## src/rtl/ddr4_iod_dly_ctrl.sv

```systemverilog
// ddr4_iod_dly_ctrl
//   Per-lane delay-line step controller for PolarFire DDR4 output IODs
//   (CKE, CA, CS). Converts training requests ("load" or "step N taps up or
//   down") into correctly spaced single-cycle MOVE/LOAD pulses for the IOD,
//   tracks the current tap, and aborts on the IOD out-of-range flag.
//
// Ports
//   FAB_CLK                 fabric clock, same as IOD TX_CLK
//   ARST_N                  asynchronous active-low reset
//   REQ_VALID/REQ_READY     request handshake, accepted on VALID & READY
//   REQ_LOAD                reload delay line to RESET_TAP (DIR/STEPS ignored)
//   REQ_DIR                 1 = increment delay, 0 = decrement
//   REQ_STEPS               number of taps to move (0 legal)
//   DONE                    1-cycle pulse when the request finishes
//   ERR                     1-cycle pulse with DONE when aborted at a range limit
//   TAP_CNT                 current tap position
//   DELAY_LINE_MOVE/DIRECTION/LOAD   to IOD
//   DELAY_LINE_OUT_OF_RANGE          from IOD
module ddr4_iod_dly_ctrl #(
    parameter int TAP_W     = 8,
    parameter int RESET_TAP = 1,
    parameter int MAX_TAP   = 255,
    parameter int STEP_GAP  = 3
) (
    input  logic             FAB_CLK,
    input  logic             ARST_N,
    input  logic             REQ_VALID,
    output logic             REQ_READY,
    input  logic             REQ_LOAD,
    input  logic             REQ_DIR,
    input  logic [TAP_W-1:0] REQ_STEPS,
    output logic             DONE,
    output logic             ERR,
    output logic [TAP_W-1:0] TAP_CNT,
    output logic             DELAY_LINE_MOVE,
    output logic             DELAY_LINE_DIRECTION,
    output logic             DELAY_LINE_LOAD,
    input  logic             DELAY_LINE_OUT_OF_RANGE
);

    localparam int GW = (STEP_GAP < 2) ? 1 : $clog2(STEP_GAP);

    typedef enum logic [2:0] {
        IDLE  = 3'd0,
        SETUP = 3'd1,
        MOVE  = 3'd2,
        GAP   = 3'd3,
        LDP   = 3'd4,
        FIN   = 3'd5
    } state_t;

    state_t           state, state_nxt;
    logic [TAP_W-1:0] rem;          // steps still to be pulsed
    logic [GW-1:0]    gap_cnt;      // GAP cycles left after the current one
    logic             is_load;      // current request is a LOAD
    logic             oor_seen;     // OUT_OF_RANGE seen earlier in this GAP
    logic             err_flag;     // abort decided on the edge into FIN
    logic             to_err;
    logic             tap_upd;
    logic             accept;
    logic             gap_last;
    logic             oor_hit;
    logic [TAP_W-1:0] tap_stepped;

    assign accept      = (state == IDLE) && REQ_VALID;
    assign gap_last    = (state == GAP) && (gap_cnt == '0);
    assign oor_hit     = oor_seen || DELAY_LINE_OUT_OF_RANGE;
    assign tap_stepped = DELAY_LINE_DIRECTION ? TAP_CNT + 1'b1 : TAP_CNT - 1'b1;

    function automatic logic at_limit(input logic dir, input logic [TAP_W-1:0] tap);
        return dir ? (tap == TAP_W'(MAX_TAP)) : (tap == '0);
    endfunction

    // Outputs are decoded from state so they fall with the async reset.
    assign REQ_READY       = (state == IDLE);
    assign DELAY_LINE_MOVE = (state == MOVE);
    assign DELAY_LINE_LOAD = (state == LDP);
    assign DONE            = (state == FIN);
    assign ERR             = (state == FIN) && err_flag;

    always_ff @(posedge FAB_CLK or negedge ARST_N) begin
        if (!ARST_N) state <= IDLE;
        else         state <= state_nxt;
    end

    always_comb begin
        state_nxt = state;
        to_err    = 1'b0;
        tap_upd   = 1'b0;
        case (state)
            IDLE:  if (REQ_VALID) state_nxt = REQ_LOAD ? LDP : SETUP;
            SETUP: begin
                if (rem == '0) begin
                    state_nxt = FIN;
                end else if (at_limit(DELAY_LINE_DIRECTION, TAP_CNT)) begin
                    state_nxt = FIN;
                    to_err    = 1'b1;
                end else begin
                    state_nxt = MOVE;
                end
            end
            MOVE:  state_nxt = GAP;
            LDP:   state_nxt = GAP;
            GAP: begin
                if (gap_cnt == '0) begin
                    if (is_load) begin
                        state_nxt = FIN;
                        to_err    = oor_hit;
                    end else if (oor_hit) begin
                        state_nxt = FIN;
                        to_err    = 1'b1;
                    end else begin
                        tap_upd = 1'b1;
                        // Limit check for the next MOVE uses the post-step tap.
                        if (rem == '0) begin
                            state_nxt = FIN;
                        end else if (at_limit(DELAY_LINE_DIRECTION, tap_stepped)) begin
                            state_nxt = FIN;
                            to_err    = 1'b1;
                        end else begin
                            state_nxt = MOVE;
                        end
                    end
                end
            end
            FIN:     state_nxt = IDLE;
            default: state_nxt = IDLE;
        endcase
    end

    // Control registers
    always_ff @(posedge FAB_CLK or negedge ARST_N) begin
        if (!ARST_N) begin
            TAP_CNT              <= TAP_W'(RESET_TAP);
            DELAY_LINE_DIRECTION <= 1'b0;
            err_flag             <= 1'b0;
            oor_seen             <= 1'b0;
        end else begin
            if (accept && !REQ_LOAD) DELAY_LINE_DIRECTION <= REQ_DIR;
            if (gap_last && is_load) TAP_CNT <= TAP_W'(RESET_TAP);
            else if (tap_upd)        TAP_CNT <= tap_stepped;
            err_flag <= to_err;
            oor_seen <= (state == GAP) ? oor_hit : 1'b0;
        end
    end

    // Request/sequencing datapath
    always_ff @(posedge FAB_CLK) begin
        if (accept) begin
            rem     <= REQ_STEPS;
            is_load <= REQ_LOAD;
        end
        if (state == MOVE) rem <= rem - 1'b1;
        if (state == MOVE || state == LDP) gap_cnt <= GW'(STEP_GAP - 1);
        else if (state == GAP)             gap_cnt <= gap_cnt - 1'b1;
    end

endmodule

```

## config.mk

```make
export PLATFORM = ihp-sg13g2
export DESIGN_NAME = ddr4_iod_dly_ctrl
export DESIGN_NICKNAME = d
export VERILOG_FILES = /design/src/rtl/ddr4_iod_dly_ctrl.sv
export SDC_FILE = /design/constraint.sdc
export NUM_CORES = 1
export LEC_CHECK = 0
export ABC_AREA = 1
export BUFFER_PORTS_ARGS = -buffer_cell sg13g2_buf_2
export CAP_MARGIN = 20
export CORE_MARGIN = 22
export CORE_UTILIZATION = 60
export DETAILED_ROUTE_END_ITERATION = 10
export PLACE_DENSITY = 0.85
export SLEW_MARGIN = 25
export SYNTH_ARGS = -nofsm -noshare
export SYNTH_HDL_FRONTEND = slang
export SYNTH_SLANG_ARGS = --single-unit
```

## constraint.sdc

```tcl
create_clock -name FAB_CLK -period 3 [get_ports FAB_CLK]
set_input_delay 0.15 -clock FAB_CLK [delete_from_list [all_inputs] [get_ports FAB_CLK]]
set_output_delay 0.15 -clock FAB_CLK [all_outputs]
set_load 0.03 [all_outputs]
```

==> results of run 1 <==
-- power groups by stage --
stage / logic, mW / registers (mW) / clock network (mW)
2_1_floorplan: 0.652 / 0.745 / 0
3_3_place_gp: 0.829 / 0.720 / 0
3_5_place_dp: 0.846 / 0.724 / 0
4_1_cts: 0.851 / 0.717 / 0.142
5_1_grt: 0.963 / 0.729 / 0.153
6_report: 0.855 / 0.717 / 0.139
-- metal layers --
layer   wire length (um)  share of wire  up-vias  track usage
Metal5                 0              0        -            0
Metal4                82          0.015        0            0
Metal3              2390           0.44       21       0.0900
Metal2              2920           0.54      681        0.152
Metal1                 -              -      859            -
-- state kept, by name, summed over array words and instances, names as in the netlist --
name                  cells
state                     3
rem                       8
gap_cnt                   2
err_flag                  1
oor_seen                  1
DELAY_LINE_DIRECTION      1
is_load                   1
TAP_CNT                   8
-- worst min-delay path, cell delays in order --
cell and delay [ns]:
buf_2 0.06, nand2_1 0.04, o21ai_1 0.04
-- synthesized netlist by cell type, drive strengths merged --
cell type / number / share of area
nand2b: 7 / 0.023
a22oi: 7 / 0.025
dfrbpq: 25 / 0.40
nor3: 10 / 0.035
xor2: 2 / 0.0095
nand4: 2 / 0.0071
xnor2: 9 / 0.043
nor2b: 2 / 0.0060
a21oi: 10 / 0.033
and2: 1 / 0.0030
buf: 1 / 0.015
inv: 37 / 0.070
a221oi: 1 / 0.0048
nor2: 34 / 0.081
tiehi: 1 / 0.0024
nand3: 16 / 0.048
nand2: 48 / 0.13
nand3b: 2 / 0.0083
o21ai: 17 / 0.051
nor4: 2 / 0.0071
-- stage by stage --
| stage | worst slack [ns] | hold WS (ns) | utilization | instances | power, mW |
|---|---|---|---|---|---|
| detailed placement | 1.36 | 0.304 | 0.693 | 274 | 1.57 |
| global route | 1.06 | 0.105 | 0.711 | 282 | 1.85 |
| global placement | 1.43 | 0.302 | 0.693 | 274 | 1.55 |
| finish | 1.30 | 0.115 | 0.711 | 282 | 1.71 |
| CTS | 1.33 | 0.106 | 0.711 | 282 | 1.71 |
| floorplan | 1.56 | 0.247 | - | 244 | 1.40 |
-- cells by family after synthesis --
group,Yosys count,synth area share
buf+inv,38,0.0851
simple gates,124,0.345
xor+xnor,11,0.0524
compound gates,35,0.114
other cells,1,0.00238
flops,25,0.402
-- how the worst min path moves through the flow --
stage          startpoint                   end  slack [ns]  cells past startpoint
6_report          REQ_DIR  DELAY_LINE_DIRECTION        0.12                      3
5_1_grt           REQ_DIR  DELAY_LINE_DIRECTION        0.11                      3
4_1_cts           REQ_DIR  DELAY_LINE_DIRECTION        0.11                      3
3_5_place_dp       rem[2]                rem[2]        0.30                      2
3_3_place_gp       rem[2]                rem[2]        0.30                      2
2_1_floorplan      ARST_N  DELAY_LINE_DIRECTION        0.25                      0
-- area by class of cell --
class                   instances  area, um2  area share
tie cells                      11       79.8      0.0232
flip-flops and latches         25       1220       0.356
inverters                      37        214      0.0623
clock buffers                   5       72.6      0.0211
repair buffers                 31        274      0.0797
clock inverters                 3       16.3     0.00475
multi-input cells             170       1560       0.453
==> reports/metrics.yaml, run 1 <==
cp_num_cells: 16
finalSetupViolations: 0
maxCapViolCount: 0
grt_max_degree: 9
share_comb_of_total_power: 0.500
die_y_um: 115
root_buffer: "buf_4"
clock_path_buffers: 2
grt_overflow_total: 0
r2r-start: "DELAY_LINE_DIRECTION"
postCtsSetupBuffers: 0
routed-via-count: 1561
die_x_um: 115
end_kind: "register"
hp-class: "in -> reg"
critPathLaunch: "DELAY_LINE_DIRECTION"
rsz0062_at_grt: "false"
p_seq_frac: 0.419
ios: 28
initial_core_util: 0.631
path_buf_inv: 2
cpMostUsedCell: "nand2_2"
worstSetupPathType: "reg -> reg"
status: "complete, no violations"
cts_buffers: 5
critPathMaxFanout: 6
cts_hold_buf: 0
routedWlPerCell_um: 19.1
final_common_cell: "inv_1"
viasPerCell: 5.54
r2r_slack_ns: 1.30
nFillCells: 239
ant_nets: 0
post-dp-hpwl_um: 4430
final_hold_viol_count: 0
cts_resized: 0
p_leak_nw: 103
worstMarginPinSlew_ns: 0.321
syn_area_mm2: 0.00305
setup_tns_ns: 0
fin_nets: 295
area_delta_synth_final_pct: 12.8
netSwitchingFraction: 0.404
tap_cells: 0
final_area_mm2: 0.00344
tritoncts: "done"
core_area_mm2: 0.00483
clk_latency_ns: 0.20
p_int_mw: 1.02
crit_path_cell_trace: "buf_1 > xnor2_1 > nand2_2 > nand2_2 > inv_1 > nand2b_2 > nand3_1 > nand2_1 > nand2_1 > nor2_1 > nand2_1 > nor2_1 > nand2_2 > nand3_1 > nand2_2 > a21oi_2"
postRouteWirelength_um: 5390
r2r-end: "state[2]"
switchingPower_uw: 692
crit_slowest_cell: "dfrbpq_1"
period_needed_ns: 1.70
synth_area_per_cell_um2: 13.0
clock.fmax_mhz: 589
drtIter0Drc: 83
post-route-period-util: 0.566
critical_path.startpoint_type: "register"
clk_transition_reported_paths_ns: 0.05
gp_congestion: 0.497
critPathCapture: "state[2]"
power.density_mw_per_mm2: 497
layout_common_cells: "39 x inv_1, 37 x nand2_1, 34 x nor2_1"
die_area_mm2: 0.0133
synthCells: 234
drive_above_1_share: 0.174
maxSlewViolCount: 0
drc_errors: 0
rows: 18
max_stage_delay_ns: 0.22
n_antenna_cell: 0
fin_skew_ns: 0.00692
critical_path_required_ns: 3.07
clkPwrFrac: 0.081
htree_levels: 2
grt_pass1_wl_um: 9110
peakVddDrop_uv: 5480
firstDrtPassIters: 4
max_slew_margin: 0.872
clkSinkCount: 25
synth_seq_cells: 25
arrival_ns: 1.77
drv_fanout: 0
grt_pass1_vias: 1600
yosysUniqueCellTypes: 25
synth_warnings: 1
globalRouteTotalUtil: 0.0586
antenna_found_initial: 0
critical-path-top-delay-family: "simple AND/OR/NAND/NOR gates"
ff2ff_path_depth: 16
io_buffers: 27
place_area_mm2: 0.00335
yosysSeqAreaShare: 0.402
Power figures use the tool's default switching activity.
==> run 2, diff against run 1 <==
--- a/config.mk
+++ b/config.mk
@@ -9,9 +9,9 @@
 export BUFFER_PORTS_ARGS = -buffer_cell sg13g2_buf_2
 export CAP_MARGIN = 20
 export CORE_MARGIN = 22
-export CORE_UTILIZATION = 60
+export CORE_UTILIZATION = 52
 export DETAILED_ROUTE_END_ITERATION = 10
-export PLACE_DENSITY = 0.85
+export PLACE_DENSITY = 0.78
 export SLEW_MARGIN = 25
 export SYNTH_ARGS = -nofsm -noshare
 export SYNTH_HDL_FRONTEND = slang
==> constraint.sdc (replaced) <==
create_clock -name FAB_CLK -period 1.5 [get_ports FAB_CLK]
set_input_delay 0.075 -clock FAB_CLK [delete_from_list [all_inputs] [get_ports FAB_CLK]]
set_output_delay 0.075 -clock FAB_CLK [all_outputs]
set_load 0.03 [all_outputs]
==> reports/metrics.yaml, run 2 (synthesis results as in run 1) <==
drtIter0Drc: 104
post-route-period-util: 1.00
grt_pass1_wl_um: 9020
post-dp-hpwl_um: 4430
antenna_found_initial: 0
end_kind: "register"
grt.metal2_usage: 0.139
power.density_mw_per_mm2: 1020
r2r-end: "TAP_CNT[1]"
status: "complete, but fails checks"
die_x_um: 121
maxCapViolCount: 0
firstDrtPassIters: 4
gp_congestion: 0.490
critical_path.startpoint_type: "register"
p_total_mw: 3.69
hp-class: "in -> reg"
worstMarginPinSlew_ns: 0.329
tap_cells: 0
period_needed_ns: 1.50
ant_nets: 0
worstHoldStart: "REQ_DIR"
fin_hold_ws_ns: 0.0452
r2r_slack_ns: -0.002
reg.largest.list: "TAP_CNT (8), rem (8), state (3)"
setup_tns_ns: -0.00195
final_hold_viol_count: 0
drv_fanout: 0
p_leak_nw: 148
rsz0062_at_grt: "true"
whs_path_depth: 3
postRouteWirelength_um: 5810
worstSetupPathType: "reg -> reg"
clock_path_buffers: 2
clk_transition_reported_paths_ns: 0.05
ios: 28
finalSetupViolations: 1
drc_errors: 0
io_buffers: 27
maxSlewViolCount: 0
layout_common_cells: "39 x inv_1, 31 x nor2_1, 31 x nand2_1"
die_area_mm2: 0.0145
clk_latency_ns: 0.20
area_delta_synth_final_pct: 18.8
clkSinkCount: 25
max_slew_margin: 0.869
hold_end: "DELAY_LINE_DIRECTION"
core_area_mm2: 0.00577
die_y_um: 121
htree_levels: 2
utilization: 0.627
grt_max_degree: 9
arrival_ns: 1.57
grt_overflow_total: 0
violations: "negative setup slack"
initial_core_util: 0.528
fin_ws_ns: -0.00195
r2r-start: "DELAY_LINE_DIRECTION"
use_metal4: 0.00168
globalRouteTotalUtil: 0.0555
cts_buffers: 5
critical_path_required_ns: 1.57
grt_pass1_vias: 1621
final_common_cell: "inv_1"
rows: 20
critPathMaxFanout: 8
clock.fmax_mhz: 666
fin_nets: 315
n_antenna_cell: 0
grtUsagemetal3: 0.0879
peakVddDrop_uv: 8810
root_buffer: "buf_4"
fin_skew_ns: 0.00630
drive_above_1_share: 0.199
viasPerCell: 5.55
routed-via-count: 1677
top_usage_layer: "Metal2"
tritoncts: "done"
ff2ff_path_depth: 15
routedWlPerCell_um: 19.2
==> run 2: stage by stage <==
step / area [um2] / setup WS [ns] / instances
after CTS: 3490 / 0.0623 / 289
final: 3620 / -0.00195 / 302
after floorplan: 3120 / 0.0593 / 244
after global placement: 3400 / -0.00435 / 281
after global routing: 3620 / -0.0909 / 302
after detailed placement: 3400 / -0.0119 / 281
==> run 2: how the worst max path moves through the flow <==
stage,start,end,slack [ns],cells past startpoint
5_1_grt,DELAY_LINE_DIRECTION,TAP_CNT[1],-0.09,15
4_1_cts,DELAY_LINE_DIRECTION,state[0],0.06,13
2_1_floorplan,DELAY_LINE_DIRECTION,state[2],0.06,13
3_5_place_dp,DELAY_LINE_DIRECTION,state[2],-0.01,13
3_3_place_gp,DELAY_LINE_DIRECTION,state[2],-0.004,12
6_report,DELAY_LINE_DIRECTION,TAP_CNT[1],-0.002,15
==> run 2: layout make-up <==
| cell class | instances | area [um2] |
|---|---|---|
| clock buffer | 5 | 72.6 |
| clock inverter | 3 | 16.3 |
| fill | 332 | 2150 |
| inverter | 37 | 214 |
| multi-input combinational | 170 | 1590 |
| sequential | 25 | 1230 |
| tie | 11 | 79.8 |
| timing repair buffer | 51 | 419 |
==> run 2: per-layer routing <==
| layer | vias to the layer above | wire [um] |
|---|---|---|
| Metal1 | 898 | - |
| Metal3 | 61 | 2490 |
| Metal5 | - | 4 |
| Metal4 | 2 | 277 |
| Metal2 | 716 | 3040 |
==> run 2: critical path: stages, from the launching register on <==
cell,delay (ns)
dfrbpq_2,0.25
xnor2_1,0.15
nand2_2,0.06
buf_1,0.07
buf_1,0.07
buf_1,0.07
buf_1,0.06
buf_1,0.06
buf_1,0.07
buf_1,0.06
buf_1,0.07
buf_1,0.08
buf_1,0.08
buf_1,0.08
nand3_1,0.09
o21ai_1,0.06
==> run 2: what timing repair did <==
| item | in CTS | in global routing |
|---|---|---|
| hold buffers | 0 | 0 |
| pin swaps | 0 | 6 |
| gates resized for setup | 1 | 10 |
| cloned | 0 | 0 |
| setup buffers | 0 | 13 |
| setup endpoints to repair | 3 | 4 |
==> run 2: power by group <==
group / switching (mW) / internal (mW) / total, mW
clock: 0.155 / 0.129 / 0.284
combinational: 1.19 / 0.757 / 1.95
sequential: 0.164 / 1.30 / 1.46
==> run 3, diff against run 2 <==
--- a/config.mk
+++ b/config.mk
@@ -6,11 +6,11 @@
 export NUM_CORES = 1
 export LEC_CHECK = 0
 export ABC_AREA = 1
-export BUFFER_PORTS_ARGS = -buffer_cell sg13g2_buf_2
 export CAP_MARGIN = 20
 export CORE_MARGIN = 22
-export CORE_UTILIZATION = 52
+export CORE_UTILIZATION = 57
 export DETAILED_ROUTE_END_ITERATION = 10
+export DONT_BUFFER_PORTS = 1
 export PLACE_DENSITY = 0.78
 export SLEW_MARGIN = 25
 export SYNTH_ARGS = -nofsm -noshare
==> reports/metrics.yaml, run 3 (synthesis results as in run 1) <==
status: "complete, no violations"
fin_hold_ws_ns: 0.0165
cts_buffers: 5
tap_cells: 0
multi_input_area_mm2: 0.00161
grt_pass1_vias: 1600
fin_nets: 302
clkSinkCount: 25
viasPerCell: 5.66
power.density_mw_per_mm2: 1050
drive_above_1_share: 0.149
crit_path_cell_trace: "xnor2_1 > nand2_2 > nand2_2 > nand3_1 > nand3_1 > buf_1 > nand3_1 > nand2_1 > nand2_2 > nor2_2 > nand2_2 > nand3_1 > nand2_2 > a21oi_2"
routedWlPerCell_um: 20.5
maxCapViolCount: 0
clock_path_buffers: 2
r2r_slack_ns: 0.05
wl_metal4_um: 307
setup_tns_ns: 0
drv_fanout: 0
die_y_um: 117
globalRouteTotalUtil: 0.0590
worstSetupPathType: "reg -> reg"
post-dp-hpwl_um: 4460
critical_path.startpoint_type: "register"
antenna_found_initial: 0
drtIter0Drc: 111
crit_slowest_cell: "dfrbpq_2"
drc_errors: 0
critPathMaxFanout: 5
gp_congestion: 0.488
firstDrtPassIters: 4
nFillCells: 281
place_inst: 268
hp-class: "in -> reg"
n_antenna_cell: 0
wl_metal3_um: 2400
stdcell_count: 289
regArea_mm2: 0.00123
die_x_um: 117
max_slew_margin: 0.877
metal2_length_um: 3220
clock.fmax_mhz: 688
critical_path_required_ns: 1.57
finalSetupViolations: 0
ios: 28
layout_common_cells: "39 x inv_1, 33 x buf_1, 30 x nand2_1"
grt_overflow_total: 0
fin_skew_ns: 0.00651
grt_max_degree: 15
initial_core_util: 0.582
die_area_mm2: 0.0137
p_leak_nw: 120
io_buffers: 0
max_stage_delay_ns: 0.22
utilization: 0.676
arrival_ns: 1.53
tritoncts: "done"
core_area_mm2: 0.00524
routed-via-count: 1635
period_needed_ns: 1.45
rsz0062_at_grt: "true"
postRouteWirelength_um: 5930
post-route-period-util: 0.969
rows: 19
grt_pass1_wl_um: 9240
htree_levels: 2
area_delta_synth_final_pct: 16.1
clk_transition_reported_paths_ns: 0.05
cpMostUsedCell: "nand2_2"
maxSlewViolCount: 0
end_kind: "register"
ant_nets: 0
root_buffer: "buf_4"
final_common_cell: "inv_1"
clk_latency_ns: 0.20
final_hold_viol_count: 0
worstMarginPinSlew_ns: 0.307
reg.largest.list: "TAP_CNT (8), rem (8), state (3)"
peakVddDrop_uv: 14400
-- run 3: per-stage QoR --
step	power [mW]	worst slack, ns	cell area [um2]
after floorplan	2.79	0.0593	3120
after global placement	3.16	0.0256	3270
after detailed placement	3.19	-0.0493	3270
after CTS	3.50	0.0271	3400
after global routing	3.97	-0.0551	3540
final	3.70	0.0458	3540
-- run 3: power by group --
| part | total (mW) | switching [mW] | internal (mW) |
|---|---|---|---|
| clock network | 0.287 | 0.157 | 0.130 |
| registers | 1.45 | 0.151 | 1.30 |
| logic | 1.97 | 1.21 | 0.754 |
| total | 3.70 | 1.52 | 2.18 |
-- run 3: per-layer routing --
| layer | global-route usage | share of wire | vias up |
|---|---|---|---|
| Metal5 | 0 | 0 | - |
| Metal2 | 0.153 | 0.54 | 714 |
| Metal4 | 0.000348 | 0.052 | 0 |
| Metal1 | - | - | 866 |
| Metal3 | 0.0905 | 0.40 | 55 |
-- run 3: repair_timing --
item	4_1_cts	5_1_grt
setup endpoints to repair	4	4
resized for setup	2	17
setup buffers	0	9
pin swaps	1	17
hold buffers	2	0
hold endpoints to repair	15	0
-- run 3: cell type report --
type | count | area share
Clock inverter | 3 | 0.00461
Inverter | 37 | 0.0605
Clock buffer | 5 | 0.0205
Timing Repair Buffer | 38 | 0.0887
Tie cell | 11 | 0.0226
Sequential cell | 25 | 0.348
Multi-Input combinational cell | 170 | 0.455
-- run 3: path summary, 6_finish.rpt --
check / startpoint / end / cells after the start
worst max register to register: DELAY_LINE_DIRECTION / state[2] / 14
worst min register to register: rem[2] / rem[2] / 2
worst min-delay path: REQ_STEPS[2] / rem[2] / 2
min in group asynchronous: ARST_N / TAP_CNT[7] / 2
worst max-delay path: DELAY_LINE_DIRECTION / state[2] / 14
max in group asynchronous: ARST_N / DELAY_LINE_DIRECTION / 2
-- run 3: critical path: cells and delay by family (launching register included) --
kind	cells	cell delay, ns
AND/OR/NAND/NOR	11	0.84
flip-flops	1	0.22
XOR/XNOR	1	0.11
buffers and inverters	1	0.10
AO/OA/AOI/OAI	1	0.06
